File: src/rtl/csr_unit.sv
// Machine-mode CSR file and trap sequencer.
// Executes CSR read-modify-write, ecall/mret redirects and 64-bit counters.
module csr_unit #(
  parameter logic [31:0] MTVEC_RESET = 32'h0000_0100,
  parameter logic [31:0] HART_ID     = 32'd0,
  parameter logic [31:0] MISA_VAL    = 32'h4000_0100
) (
  input  logic        clk_i,
  input  logic        rst_i,
  input  logic        valid_i,
  input  logic [31:0] pc_i,
  input  logic        csr_used_i,
  input  logic [2:0]  csr_op_i,
  input  logic        csr_imm_i,
  input  logic [11:0] csr_addr_i,
  input  logic [4:0]  csr_zimm5_i,
  input  logic [4:0]  rs1_addr_i,
  input  logic [31:0] rs1_i,
  input  logic        is_ecall_i,
  input  logic        is_mret_i,
  output logic [31:0] csr_rdata_o,
  output logic        redirect_o,
  output logic [31:0] redirect_pc_o,
  output logic        illegal_o
);

  logic        r_mie;
  logic        r_mpie;
  logic [31:0] r_mtvec;
  logic [31:0] r_mepc;
  logic [31:0] r_mcause;
  logic [31:0] r_mscratch;
  logic [63:0] r_mcycle;
  logic [63:0] r_minstret;

  logic [31:0] w_src;
  logic        w_src_zero;
  logic        w_impl;
  logic [31:0] w_old;
  logic [31:0] w_new;
  logic        w_ro;
  logic        w_onehot;
  logic        w_wr_req;
  logic        w_illegal;
  logic        w_trap;
  logic        w_mret;
  logic        w_wen;

  assign w_src      = csr_imm_i ? {27'd0, csr_zimm5_i} : rs1_i;
  assign w_src_zero = csr_imm_i ? (csr_zimm5_i == 5'd0)
                                : (rs1_addr_i == 5'd0);

  always_comb begin
    w_impl = 1'b1;
    w_old  = 32'd0;
    case (csr_addr_i)
      12'h300: w_old = {19'd0, 2'b11, 3'd0, r_mpie,
                        3'd0, r_mie, 3'd0};
      12'h301: w_old = MISA_VAL;
      12'h305: w_old = r_mtvec;
      12'h340: w_old = r_mscratch;
      12'h341: w_old = r_mepc;
      12'h342: w_old = r_mcause;
      12'hB00: w_old = r_mcycle[31:0];
      12'hB80: w_old = r_mcycle[63:32];
      12'hB02: w_old = r_minstret[31:0];
      12'hB82: w_old = r_minstret[63:32];
      12'hF14: w_old = HART_ID;
      default: w_impl = 1'b0;
    endcase
  end

  always_comb begin
    w_new = w_old;
    case (csr_op_i)
      3'b001:  w_new = w_src;
      3'b010:  w_new = w_old | w_src;
      3'b100:  w_new = w_old & ~w_src;
      default: w_new = w_old;
    endcase
  end

  assign w_ro      = (csr_addr_i[11:10] == 2'b11)
                   || (csr_addr_i == 12'h301);
  assign w_onehot  = (csr_op_i == 3'b001) || (csr_op_i == 3'b010)
                   || (csr_op_i == 3'b100);
  // RS/RC with a zero source index is a pure read
  assign w_wr_req  = (csr_op_i == 3'b001) || !w_src_zero;
  assign w_illegal = valid_i && csr_used_i
                   && (!w_impl || !w_onehot || (w_wr_req && w_ro));
  assign w_trap    = valid_i && (w_illegal || is_ecall_i);
  assign w_mret    = valid_i && is_mret_i && !w_trap;
  assign w_wen     = valid_i && csr_used_i && !w_illegal
                   && w_wr_req && !is_ecall_i && !is_mret_i;

  assign csr_rdata_o   = w_illegal ? 32'd0 : w_old;
  assign redirect_o    = !rst_i && (w_trap || w_mret);
  assign redirect_pc_o = w_trap ? r_mtvec : r_mepc;
  assign illegal_o     = w_illegal;

  always_ff @(posedge clk_i or posedge rst_i) begin
    if (rst_i) begin
      r_mie      <= 1'b0;
      r_mpie     <= 1'b0;
      r_mtvec    <= MTVEC_RESET;
      r_mepc     <= 32'd0;
      r_mcause   <= 32'd0;
      r_mscratch <= 32'd0;
      r_mcycle   <= 64'd0;
      r_minstret <= 64'd0;
    end else begin
      if (w_trap) begin
        r_mepc   <= {pc_i[31:2], 2'b00};
        r_mcause <= w_illegal ? 32'd2 : 32'd11;
        r_mpie   <= r_mie;
        r_mie    <= 1'b0;
      end else if (w_mret) begin
        r_mie  <= r_mpie;
        r_mpie <= 1'b1;
      end else if (w_wen) begin
        case (csr_addr_i)
          12'h300: begin
            r_mie  <= w_new[3];
            r_mpie <= w_new[7];
          end
          12'h305: r_mtvec    <= {w_new[31:2], 2'b00};
          12'h340: r_mscratch <= w_new;
          12'h341: r_mepc     <= {w_new[31:2], 2'b00};
          12'h342: r_mcause   <= w_new;
          default: ;
        endcase
      end

      // a write to either half replaces that edge's increment
      if (w_wen && csr_addr_i == 12'hB00)
        r_mcycle[31:0] <= w_new;
      else if (w_wen && csr_addr_i == 12'hB80)
        r_mcycle[63:32] <= w_new;
      else
        r_mcycle <= r_mcycle + 64'd1;

      if (w_wen && csr_addr_i == 12'hB02)
        r_minstret[31:0] <= w_new;
      else if (w_wen && csr_addr_i == 12'hB82)
        r_minstret[63:32] <= w_new;
      else if (valid_i && !w_trap)
        r_minstret <= r_minstret + 64'd1;
    end
  end

endmodule

File: config.mk
export PLATFORM = asap7
export DESIGN_NAME = csr_unit
export DESIGN_NICKNAME = d
export VERILOG_FILES = /design/src/rtl/csr_unit.sv
export SDC_FILE = /design/constraint.sdc
export NUM_CORES = 1
export LEC_CHECK = 0
export BUFFER_PORTS_ARGS = -buffer_cell BUFx2_ASAP7_75t_R
export CAP_MARGIN = 25
export CORE_ASPECT_RATIO = 0.6
export CORE_MARGIN = 0.5
export CORE_UTILIZATION = 56
export CORNER = BC
export DETAILED_ROUTE_END_ITERATION = 8
export PLACE_DENSITY = 0.78
export SYNTH_ARGS = -nofsm -noshare
export SYNTH_HDL_FRONTEND = slang
export SYNTH_SLANG_ARGS = --single-unit
File: constraint.sdc
# times in ps, capacitances in fF
create_clock -name clk_i -period 710 [get_ports clk_i]
set_input_delay 71 -clock clk_i [delete_from_list [all_inputs] [get_ports clk_i]]
set_output_delay 71 -clock clk_i [all_outputs]
set_load 1 [all_outputs]
==> qor.yml, run 1 <==
critPathCaptureType: "output pin"
syn-cell-area_um2: 283
nets: 2467
fillers: 2537
rows: 64
timing.hold.ws_ps: 15.7
fp.dieH_um: 18.4
critPathRequiredTime_ps: 639
postCtsSetupBuffers: 0
finalCritPeriodShare: 0.723
hp-class: "input port to register"
grt_usage: 0.206
synthToLayoutAreaGrowth_pct: 7.13
rsz0062_at_grt: "false"
tightest_slew_ps: 231
max-slew-margin-rel: 0.280
diodes: 0
synth_flop_cell: "DFFASRHQNx1"
fp.dieW_um: 30.0
critPathSlowestCell: "OR4x1"
synth-async-reset-ratio: 1.00
ys_seq_elements: 254
wl_m3_um: 4310
finalSetupViolations: 0
drt-vias-per-instance: 10.3
max_clock_freq_mhz: 1950
grt_overflow: 0
critPathLaunchType: "input port"
yosysWarningCount: 1
num_vias: 26200
r2r_setup_slack_ps: 330
crit_chain: "BUFx2 -> NAND2x1 -> OR4x1 -> NOR2x1 -> OR5x2 -> AO21x2 -> INVx2 -> OA21x2 -> BUFx6f -> AOI21x1 -> BUFx2"
drt_iter0_drc: 1103
fin_ws_ps: 197
root_buffer: "BUFx8"
synth_cell_type_count: 45
firstDrtPassIters: 4
dr_wl_m4_um: 2360
drt-total-wl_um: 9750
avgRoutedWirePerCell_um: 3.84
gp_congestion: 0.672
cts-hold-fix-buffers: 0
clockBufferDepth: 3
grt_max_degree: 85
cts_made_buffers: 15
powerDensity_nw_per_um2: 3490
crit_fanout: 31
final_area_um2: 303
ys_seq_area_frac: 0.341
start_util: 0.565
pre_cts_slack_ps: 205
syn_avg_cell_area_um2: 0.133
drive_gt1_frac: 0.312
cp.arrival_ps: 442
ant_nets: 0
status: "finished, final reports clean"
drcViolationCount: 0
htreeDepth: 1
report.final.slew_viol_count: 0
clk_pin_slew_ps: 17
postCtsResizedCells: 0
die_area_um2: 552
path_class: "input port to output pin"
dp_hpwl_um: 6900
crit_top_cell: "BUFx2"
cts_tree: "built"
m2Wirelength_um: 2600
path_delay_family: "simple AND/OR/NAND/NOR gates"
core-area_um2: 500
clock-sinks: 254
syn_inst: 2122
grt_pass1_wl_um: 13800
finalCriticalPeriod_ps: 513
first_global_vias: 21900
power.leakage_nw: 179
cap_violations: 0
dpl-instance-area_um2: 297
hold_violations: 0
io_buffers: 157
final_cell_mix: "DFFASRHQNx1 (254), TIEHIx1 (254), NAND2x1 (184), AO21x1 (167), BUFx2 (159)"
clkLatencyLatePin_ps: 69
ir_worst_vdd_mv: 1.79
crit_buf_inv: 4
crit_path_max_incr_delay_ps: 65
skew_ps: 7.66
tns_ps: 0
ios: 162
stage by stage:
step                      cells  total power [W]  utilization
after floorplan            2376         0.000599            -
after global placement     2514         0.000640        0.594
after detailed placement   2514         0.000642        0.594
after CTS                  2538          0.00104        0.605
after global routing       2539          0.00107        0.606
final                      2539          0.00106        0.606
cell families after synthesis:
logic type | synth area share
other | 0.000309
flip-flops | 0.341
buffers and inverters | 0.0705
AO/OA/AOI/OAI | 0.360
XOR/XNOR | 0.00113
AND/OR/NAND/NOR | 0.227
cells in the mapped netlist (all sizes together) (36+ instances only):
library cell	number	share of area
BUF	205	0.055
OR4	54	0.020
OA21	149	0.054
AND2	74	0.023
INV	97	0.015
NOR2	89	0.028
AO22	36	0.017
AOI21	61	0.025
OA33	77	0.040
OR2	60	0.019
OAI21	60	0.025
AO21	169	0.052
OA211	80	0.033
NAND2	185	0.057
AND3	55	0.017
AOI22	37	0.019
OR3	125	0.039
DFFASRHQN	254	0.34
OA22	53	0.027
AO32	54	0.022
cell type report:
cell class / instances / area [um2] / area share
tap: 161 / 4.69 / 0.0155
sequential: 254 / 96.3 / 0.318
clock buffer: 21 / 5.34 / 0.0176
multi-input combinational: 1564 / 166 / 0.550
tie: 256 / 11.2 / 0.0370
clock inverter: 3 / 0.262 / 0.000867
timing repair buffer: 183 / 14.3 / 0.0472
inverter: 97 / 4.32 / 0.0142
per-layer routing:
layer | track usage | part of all wire | vias up
M7 | 0 | 0 | -
M6 | 0 | 0.0027 | 0
M5 | 0.0510 | 0.046 | 27
M4 | 0.111 | 0.24 | 503
M3 | 0.381 | 0.44 | 3692
M2 | 0.475 | 0.27 | 13700
M1 | - | - | 8298
state kept, by name (all words and copies together) (netlist names):
name / flops
r_mtvec: 30
r_mcycle: 64
r_mpie: 1
r_mepc: 30
r_minstret: 64
r_mie: 1
r_mscratch: 32
r_mcause: 32
power breakdown:
part | internal, W | leakage (nW) | switching, W
Combinational | 0.0000752 | 144 | 0.000117
Sequential | 0.000415 | 29.3 | 0.0000310
Clock | 0.000211 | 5.41 | 0.000206
Total | 0.000702 | 179 | 0.000354
path summary, 6_finish.rpt:
kind / startpoint / to / cells after the start
min reg2reg: r_minstret[52]$_DFFE_PP0P_ / r_minstret[52]$_DFFE_PP0P_ / 1
min in group asynchronous: rst_i / r_mtvec[10]$_DFFE_PP0P_ / 2
max reg2reg: r_minstret[30]$_DFFE_PP0P_ / r_minstret[61]$_DFFE_PP0P_ / 8
min: pc_i[27] / r_mepc[27]$_DFFE_PP0P_ / 2
max: csr_addr_i[9] / redirect_pc_o[23] / 11
max in group asynchronous: rst_i / r_mcycle[33]$_DFFE_PP0N_ / 4
Power figures use the tool's default switching activity.
==> inputs of run 2 (changes only) <==
- clock period: 710 -> 420 ps (I/O delays scaled with it)
==> qor.yml, run 2 (synthesized netlist as in run 1, its figures left out) <==
status: "finished, final reports clean"
fp.dieH_um: 18.4  # unchanged
hp-class: "input port to register"
first_global_vias: 22500  # +2.7%
fillers: 2568  # +1.2%
finalCritPeriodShare: 0.944
fin_ws_ps: 23.4  # -173 ps
clkLatencyLatePin_ps: 68  # about the same
critPathCaptureType: "output pin"
finalNonFillerCells: 2631  # +3.6%
core-area_um2: 500  # unchanged
synthToLayoutAreaGrowth_pct: 10.1
max-slew-margin-rel: 0.476  # +0.197
firstDrtPassIters: 7  # +3
tns_ps: 0  # unchanged
critPathLaunchType: "input port"
grt_max_degree: 131  # +54%
postCtsResizedCells: 0  # unchanged
cts_tree: "built"
drt-total-wl_um: 9860  # +1.1%
nets: 2559  # +3.7%
critPathRequiredTime_ps: 378  # -261 ps
die_area_um2: 552  # unchanged
highest_layer: "M6"
rsz0062_at_grt: "false"
drcViolationCount: 0  # unchanged
cap_violations: 0  # unchanged
diodes: 0  # unchanged
gp_congestion: 0.673  # +0.25%
finalCriticalPeriod_ps: 397
grt_pass1_wl_um: 13900  # +1.3%
largestRegisters: "r_mcycle (64), r_minstret (64)"
ios: 162  # unchanged
power.leakage_nw: 189  # +5.5%
path_class: "input port to output pin"
post-route-util: 0.622  # +0.0168
grt_usage: 0.208  # +0.00192
finalSetupViolations: 0  # unchanged
hold_violations: 0  # unchanged
timing.hold.ws_ps: 1.32  # -14.3 ps
cts_made_buffers: 14  # -1
pre_cts_slack_ps: 33.1  # -172 ps
clk_pin_slew_ps: 18  # about the same
crit_fanout: 29  # -6.5%
num_vias: 26700  # +1.7%
multiInputGateArea_um2: 166  # unchanged
grt_overflow: 0  # unchanged
rows: 64  # unchanged
final_cell_mix: "DFFASRHQNx1 (254), TIEHIx1 (254), BUFx2 (200), NAND2x1 (184), AO21x1 (167)"
io_buffers: 157  # unchanged
m2Wirelength_um: 2630  # +1.2%
dr_wl_m4_um: 2380  # +1.1%
skew_ps: 7.45  # -0.208 ps
drt_iter0_drc: 1065  # -3.4%
r2r_setup_slack_ps: 42  # -288 ps
clockBufferDepth: 3  # unchanged
dp_cells: 2564  # +2.0%
htreeDepth: 1  # unchanged
ant_nets: 0  # unchanged
drive_gt1_frac: 0.338  # +0.0256
seqCellArea_um2: 96.3  # unchanged
dp_hpwl_um: 7280  # +5.4%
ir_worst_vdd_mv: 3.50  # +96%
clock-sinks: 254  # unchanged
root_buffer: "BUFx8"
max_clock_freq_mhz: 2520
report.final.slew_viol_count: 0  # unchanged
fp.dieW_um: 30.0  # unchanged
start_util: 0.565  # unchanged
powerDensity_nw_per_um2: 5730  # +64%
tightest_slew_ps: 168  # -62.9 ps
avgRoutedWirePerCell_um: 3.75  # -2.4%
wl_m3_um: 4370  # +1.4%
postCtsSetupBuffers: 0  # unchanged
cp.arrival_ps: 355  # -88 ps
drt-vias-per-instance: 10.1  # -1.8%
run 2: cell types whose count changed in the layout (fill, tap and decap cells not counted), sizes merged:
cell / change
BUF: +91
INV: +1
run 2: routing by layer:
layer  up-vias  GRT usage
M1        8482          -
M3        3868      0.389
M5          25     0.0477
M7           -          0
M6           0          0
M4         534      0.104
M2       13800      0.485
run 2: per-stage QoR:
step	total power (W)	instance area (um2)
after floorplan	0.00101	294
after global placement	0.00108	302
after detailed placement	0.00109	302
after CTS	0.00176	310
after global routing	0.00181	311
final	0.00178	311
run 2: timing repair:
item                       4_1_cts  5_1_grt
hold buffers                    39        3
hold endpoints to repair        30        3
setup endpoints to repair        0        0
run 2: area by class of cell:
class                           instances  area share
Multi-Input combinational cell       1564       0.535
Sequential cell                       254       0.309
Timing Repair Buffer                  276      0.0735
Tie cell                              256      0.0360
Clock buffer                           19      0.0163
Tap cell                              161      0.0151
Inverter                               97      0.0139
Clock inverter                          4     0.00103
run 2: worst paths after layout:
| path | cells past startpoint | endpoint | startpoint |
|---|---|---|---|
| max in group asynchronous | 4 | r_mcycle[63]$_DFFE_PP0N_ | rst_i |
| setup reg to reg | 8 | r_minstret[61]$_DFFE_PP0P_ | r_minstret[28]$_DFFE_PP0P_ |
| hold / removal | 3 | r_mepc[16]$_DFFE_PP0P_ | pc_i[16] |
| setup / recovery | 11 | redirect_pc_o[22] | csr_addr_i[9] |
| hold reg to reg | 1 | r_minstret[20]$_DFFE_PP0P_ | r_minstret[20]$_DFFE_PP0P_ |
| min in group asynchronous | 3 | r_mpie$_DFFE_PP0P_ | rst_i |
run 2: critical path, cell delays in order:
cell	delay, ps
BUFx2	12
NAND2x1	32
OR4x1	32
NOR2x1	18
OR5x2	50
AO21x2	24
INVx2	28
OA21x2	40
BUFx6f	26
AOI21x1	12
BUFx2	17
run 2: power breakdown:
part | leakage (nW) | switching [W] | internal [W]
sequential | 29.3 | 0.0000524 | 0.000701
combinational | 154 | 0.000201 | 0.000139
clock | 5.25 | 0.000344 | 0.000344
total | 189 | 0.000597 | 0.00118
==> inputs of run 3 (changes only) <==
- ABC_AREA: unset -> 1
- CORE_MARGIN: 0.5 -> unset
- PLACE_DENSITY: 0.78 -> 0.79
==> qor.yml, run 3 <==
first_global_vias: 23200  # +3.4%
comb_power_share: 0.254  # +0.063
max_clock_freq_mhz: 2520  # -0.16%
grt_usage: 0.177  # -0.0308
drt-vias-per-instance: 8.42  # -17%
yosys.area_share.adder: 0  # unchanged
synth_commonest_cells: "NOR2x1 (425), NAND2x1 (370), OAI21x1 (278)"
swShare: 0.362  # +0.0267
critPathCaptureType: "output pin"
io_buffers: 157  # unchanged
rr_startpoint: "r_mcycle[0]$_DFFE_PP0P_"
core-area_um2: 553  # +11%
finalSetupViolations: 0  # unchanged
cts_made_buffers: 15  # +1
start_util: 0.569  # +0.00361
clk_pin_slew_ps: 14  # -4 ps
r2r-end: "r_mcycle[48]$_DFFE_PP0N_"
drt_iter0_drc: 662  # -38%
tns_ps: 0  # unchanged
synth.most_common_cell: "NOR2x1"
root_buffer: "BUFx8"
yosysWarningCount: 1  # unchanged
synth_flop_cell: "DFFASRHQNx1"
cts_tree: "built"
gp_congestion: 0.676  # +0.36%
cap_violations: 0  # unchanged
synthToLayoutAreaGrowth_pct: 10.5
crit_fanout: 27  # -6.9%
critPathLaunchType: "input port"
synth_top_area_frac: 0.306  # -0.0345
htreeDepth: 1  # unchanged
dpl-instance-area_um2: 339  # +12%
path_class: "input port to output pin"
num_vias: 26600  # -0.48%
dp_hpwl_um: 7670  # +5.4%
pre_cts_slack_ps: 13.3  # -19.8 ps
clock-sinks: 254  # unchanged
ys_seq_area_frac: 0.306  # -0.0345
report.final.slew_viol_count: 0  # unchanged
p_clk_frac: 0.366  # -0.020
drcViolationCount: 0  # unchanged
pwr-share-seq: 0.381  # -0.042
p_int_w: 0.00125  # +5.4%
largestRegisters: "r_mcycle (64), r_minstret (64)"
finalCritPeriodShare: 0.946  # +0.00148
skew_ps: 7.32  # -0.134 ps
fp.dieH_um: 20.4  # +11%
max-slew-margin-rel: 0.142  # -0.334
synth_xor_area_frac: 0.0495  # +0.0483
final_common_cell: "NOR2x1"
final_cell_mix: "NOR2x1 (422), NAND2x1 (370), OAI21x1 (278), INVx1 (275)"
syn-cell-area_um2: 315  # +11%
diodes: 0  # unchanged
fp.dieW_um: 32.6  # +8.6%
power_w: 0.00196  # +9.8%
multiInputGateArea_um2: 196  # +17%
clockBufferDepth: 3  # unchanged
grt_pass1_wl_um: 14300  # +2.3%
syn_inst: 2586  # +22%
clkLatencyLatePin_ps: 67  # about the same
synth_compound_area_frac: 0.229  # -0.131
rsz0062_at_grt: "false"
avgRoutedWirePerCell_um: 3.15  # -16%
synth_area_leaders: "DFFASRHQNx1 (31%), NOR2x1 (12%), OAI21x1 (10%)"
finalCriticalPeriod_ps: 397  # +0.623 ps
rr_worst_depth: 12  # +4
hp-class: "input port to asynchronous set/reset pin"
powerDensity_nw_per_um2: 5630  # -1.6%
rows: 67  # +4.7%
grt_overflow: 0  # unchanged
seqCellArea_um2: 96.3  # unchanged
synth_top_cell_by_area: "DFFASRHQNx1"
grt_max_degree: 101  # -23%
hold_violations: 2  # +2
firstDrtPassIters: 4  # -3
violations: "negative hold slack"
tightest_slew_ps: 275  # +107 ps
syn_avg_cell_area_um2: 0.122  # -8.7%
r2r_setup_slack_ps: 47  # +5 ps
timing.hold.ws_ps: -1.80  # -3.12 ps
fillers: 2894  # +13%
ir_worst_vdd_mv: 3.04  # -13%
cp.arrival_ps: 355  # about the same
synth-simple-area-share: 0.342  # +0.115
fin_ws_ps: 22.8  # -0.623 ps
synth_cell_type_count: 37  # -18%
final_area_um2: 347  # +12%
power.leakage_nw: 202  # +7.1%
status: "finished with violations"
drt-total-wl_um: 9930  # +0.75%
die_area_um2: 664  # +20%
ant_nets: 0  # unchanged
critPathRequiredTime_ps: 378  # about the same
ios: 162  # unchanged
synth-async-reset-ratio: 1.00  # unchanged
ys_seq_elements: 254  # unchanged
drive_gt1_frac: 0.194  # -0.144
crit_start: "csr_addr_i[6]"
synth_comb_area_leader: "simple AND/OR/NAND/NOR gates"
nets: 3075  # +20%
setup.worst_path.end: "redirect_pc_o[5]"
p_sw_w: 0.000708  # +19%
-- run 3: what timing repair did --
item	4_1_cts	5_1_grt
hold buffers	34	0
resized for setup	0	0
setup endpoints to repair	0	0
setup buffers	0	0
hold endpoints to repair	26	0
-- run 3: cell families after synthesis --
kind of cell | after synthesis
simple gates | 1171
compound gates | 642
buf+inv | 420
flops | 254
xor+xnor | 97
other cells | 2
-- run 3: routing by layer --
metal,track usage,wire length [um],vias up
M2,0.409,2980,14200
M1,-,-,8958
M5,0.0372,367,35
M7,0.000429,4,-
M6,0.000652,28,5
M3,0.333,4370,2995
M4,0.0908,2180,366
-- run 3: how the worst min path moves through the flow --
| stage | from | to | slack, ps | cells past startpoint |
|---|---|---|---|---|
| 2_1_floorplan | r_mcause[0]$_DFFE_PP0P_ | r_mcause[0]$_DFFE_PP0P_ | 37 | 1 |
| 3_3_place_gp | r_mcause[27]$_DFFE_PP0P_ | r_mcause[27]$_DFFE_PP0P_ | 38 | 1 |
| 3_5_place_dp | r_mcause[8]$_DFFE_PP0P_ | r_mcause[8]$_DFFE_PP0P_ | 38 | 1 |
| 4_1_cts | pc_i[9] | r_mepc[9]$_DFFE_PP0P_ | 0.1 | 4 |
| 5_1_grt | pc_i[24] | r_mepc[24]$_DFFE_PP0P_ | 0.04 | 4 |
| 6_report | rst_i | r_minstret[36]$_DFFE_PP0P_ | -2 | 2 |
-- run 3: final cells by class --
| cell class | instances | area share |
|---|---|---|
| timing repair buffer | 261 | 0.0612 |
| clock inverter | 3 | 0.000671 |
| inverter | 281 | 0.0358 |
| clock buffer | 22 | 0.0160 |
| tie | 256 | 0.0322 |
| multi-input combinational | 1910 | 0.563 |
| sequential | 254 | 0.277 |
| tap | 168 | 0.0141 |
-- run 3: power by group through the flow --
stage               registers [W]  logic (W)  clock network, W
global placement         0.000758   0.000474                 0
CTS                      0.000744   0.000490          0.000708
global route             0.000746   0.000513          0.000734
finish                   0.000745   0.000496          0.000716
detailed placement       0.000759   0.000481                 0
floorplan                0.000752   0.000390                 0
-- run 3: worst max-delay path, cell delays in order --
cell and delay [ps]:
BUFx2 16, NOR2x1 15, NAND2x2 19, NOR2x2 19, NAND2x1 24, NAND2x1 14
AOI21x1 12, OAI21x1 14, AOI21x1 17, BUFx3 25, NOR2x2 19, BUFx6f 25
BUFx3 35, AO21x1 18, BUFx2 14
-- run 3: per-stage QoR --
| step | hold slack, ps | utilization | cells |
|---|---|---|---|
| finish | -1.80 | 0.628 | 3155 |
| global route | 0.0376 | 0.628 | 3155 |
| CTS | 0.105 | 0.628 | 3155 |
| detailed placement | 38.3 | 0.613 | 3096 |
| global placement | 37.8 | 0.613 | 3096 |
| floorplan | 36.7 | - | 2840 |
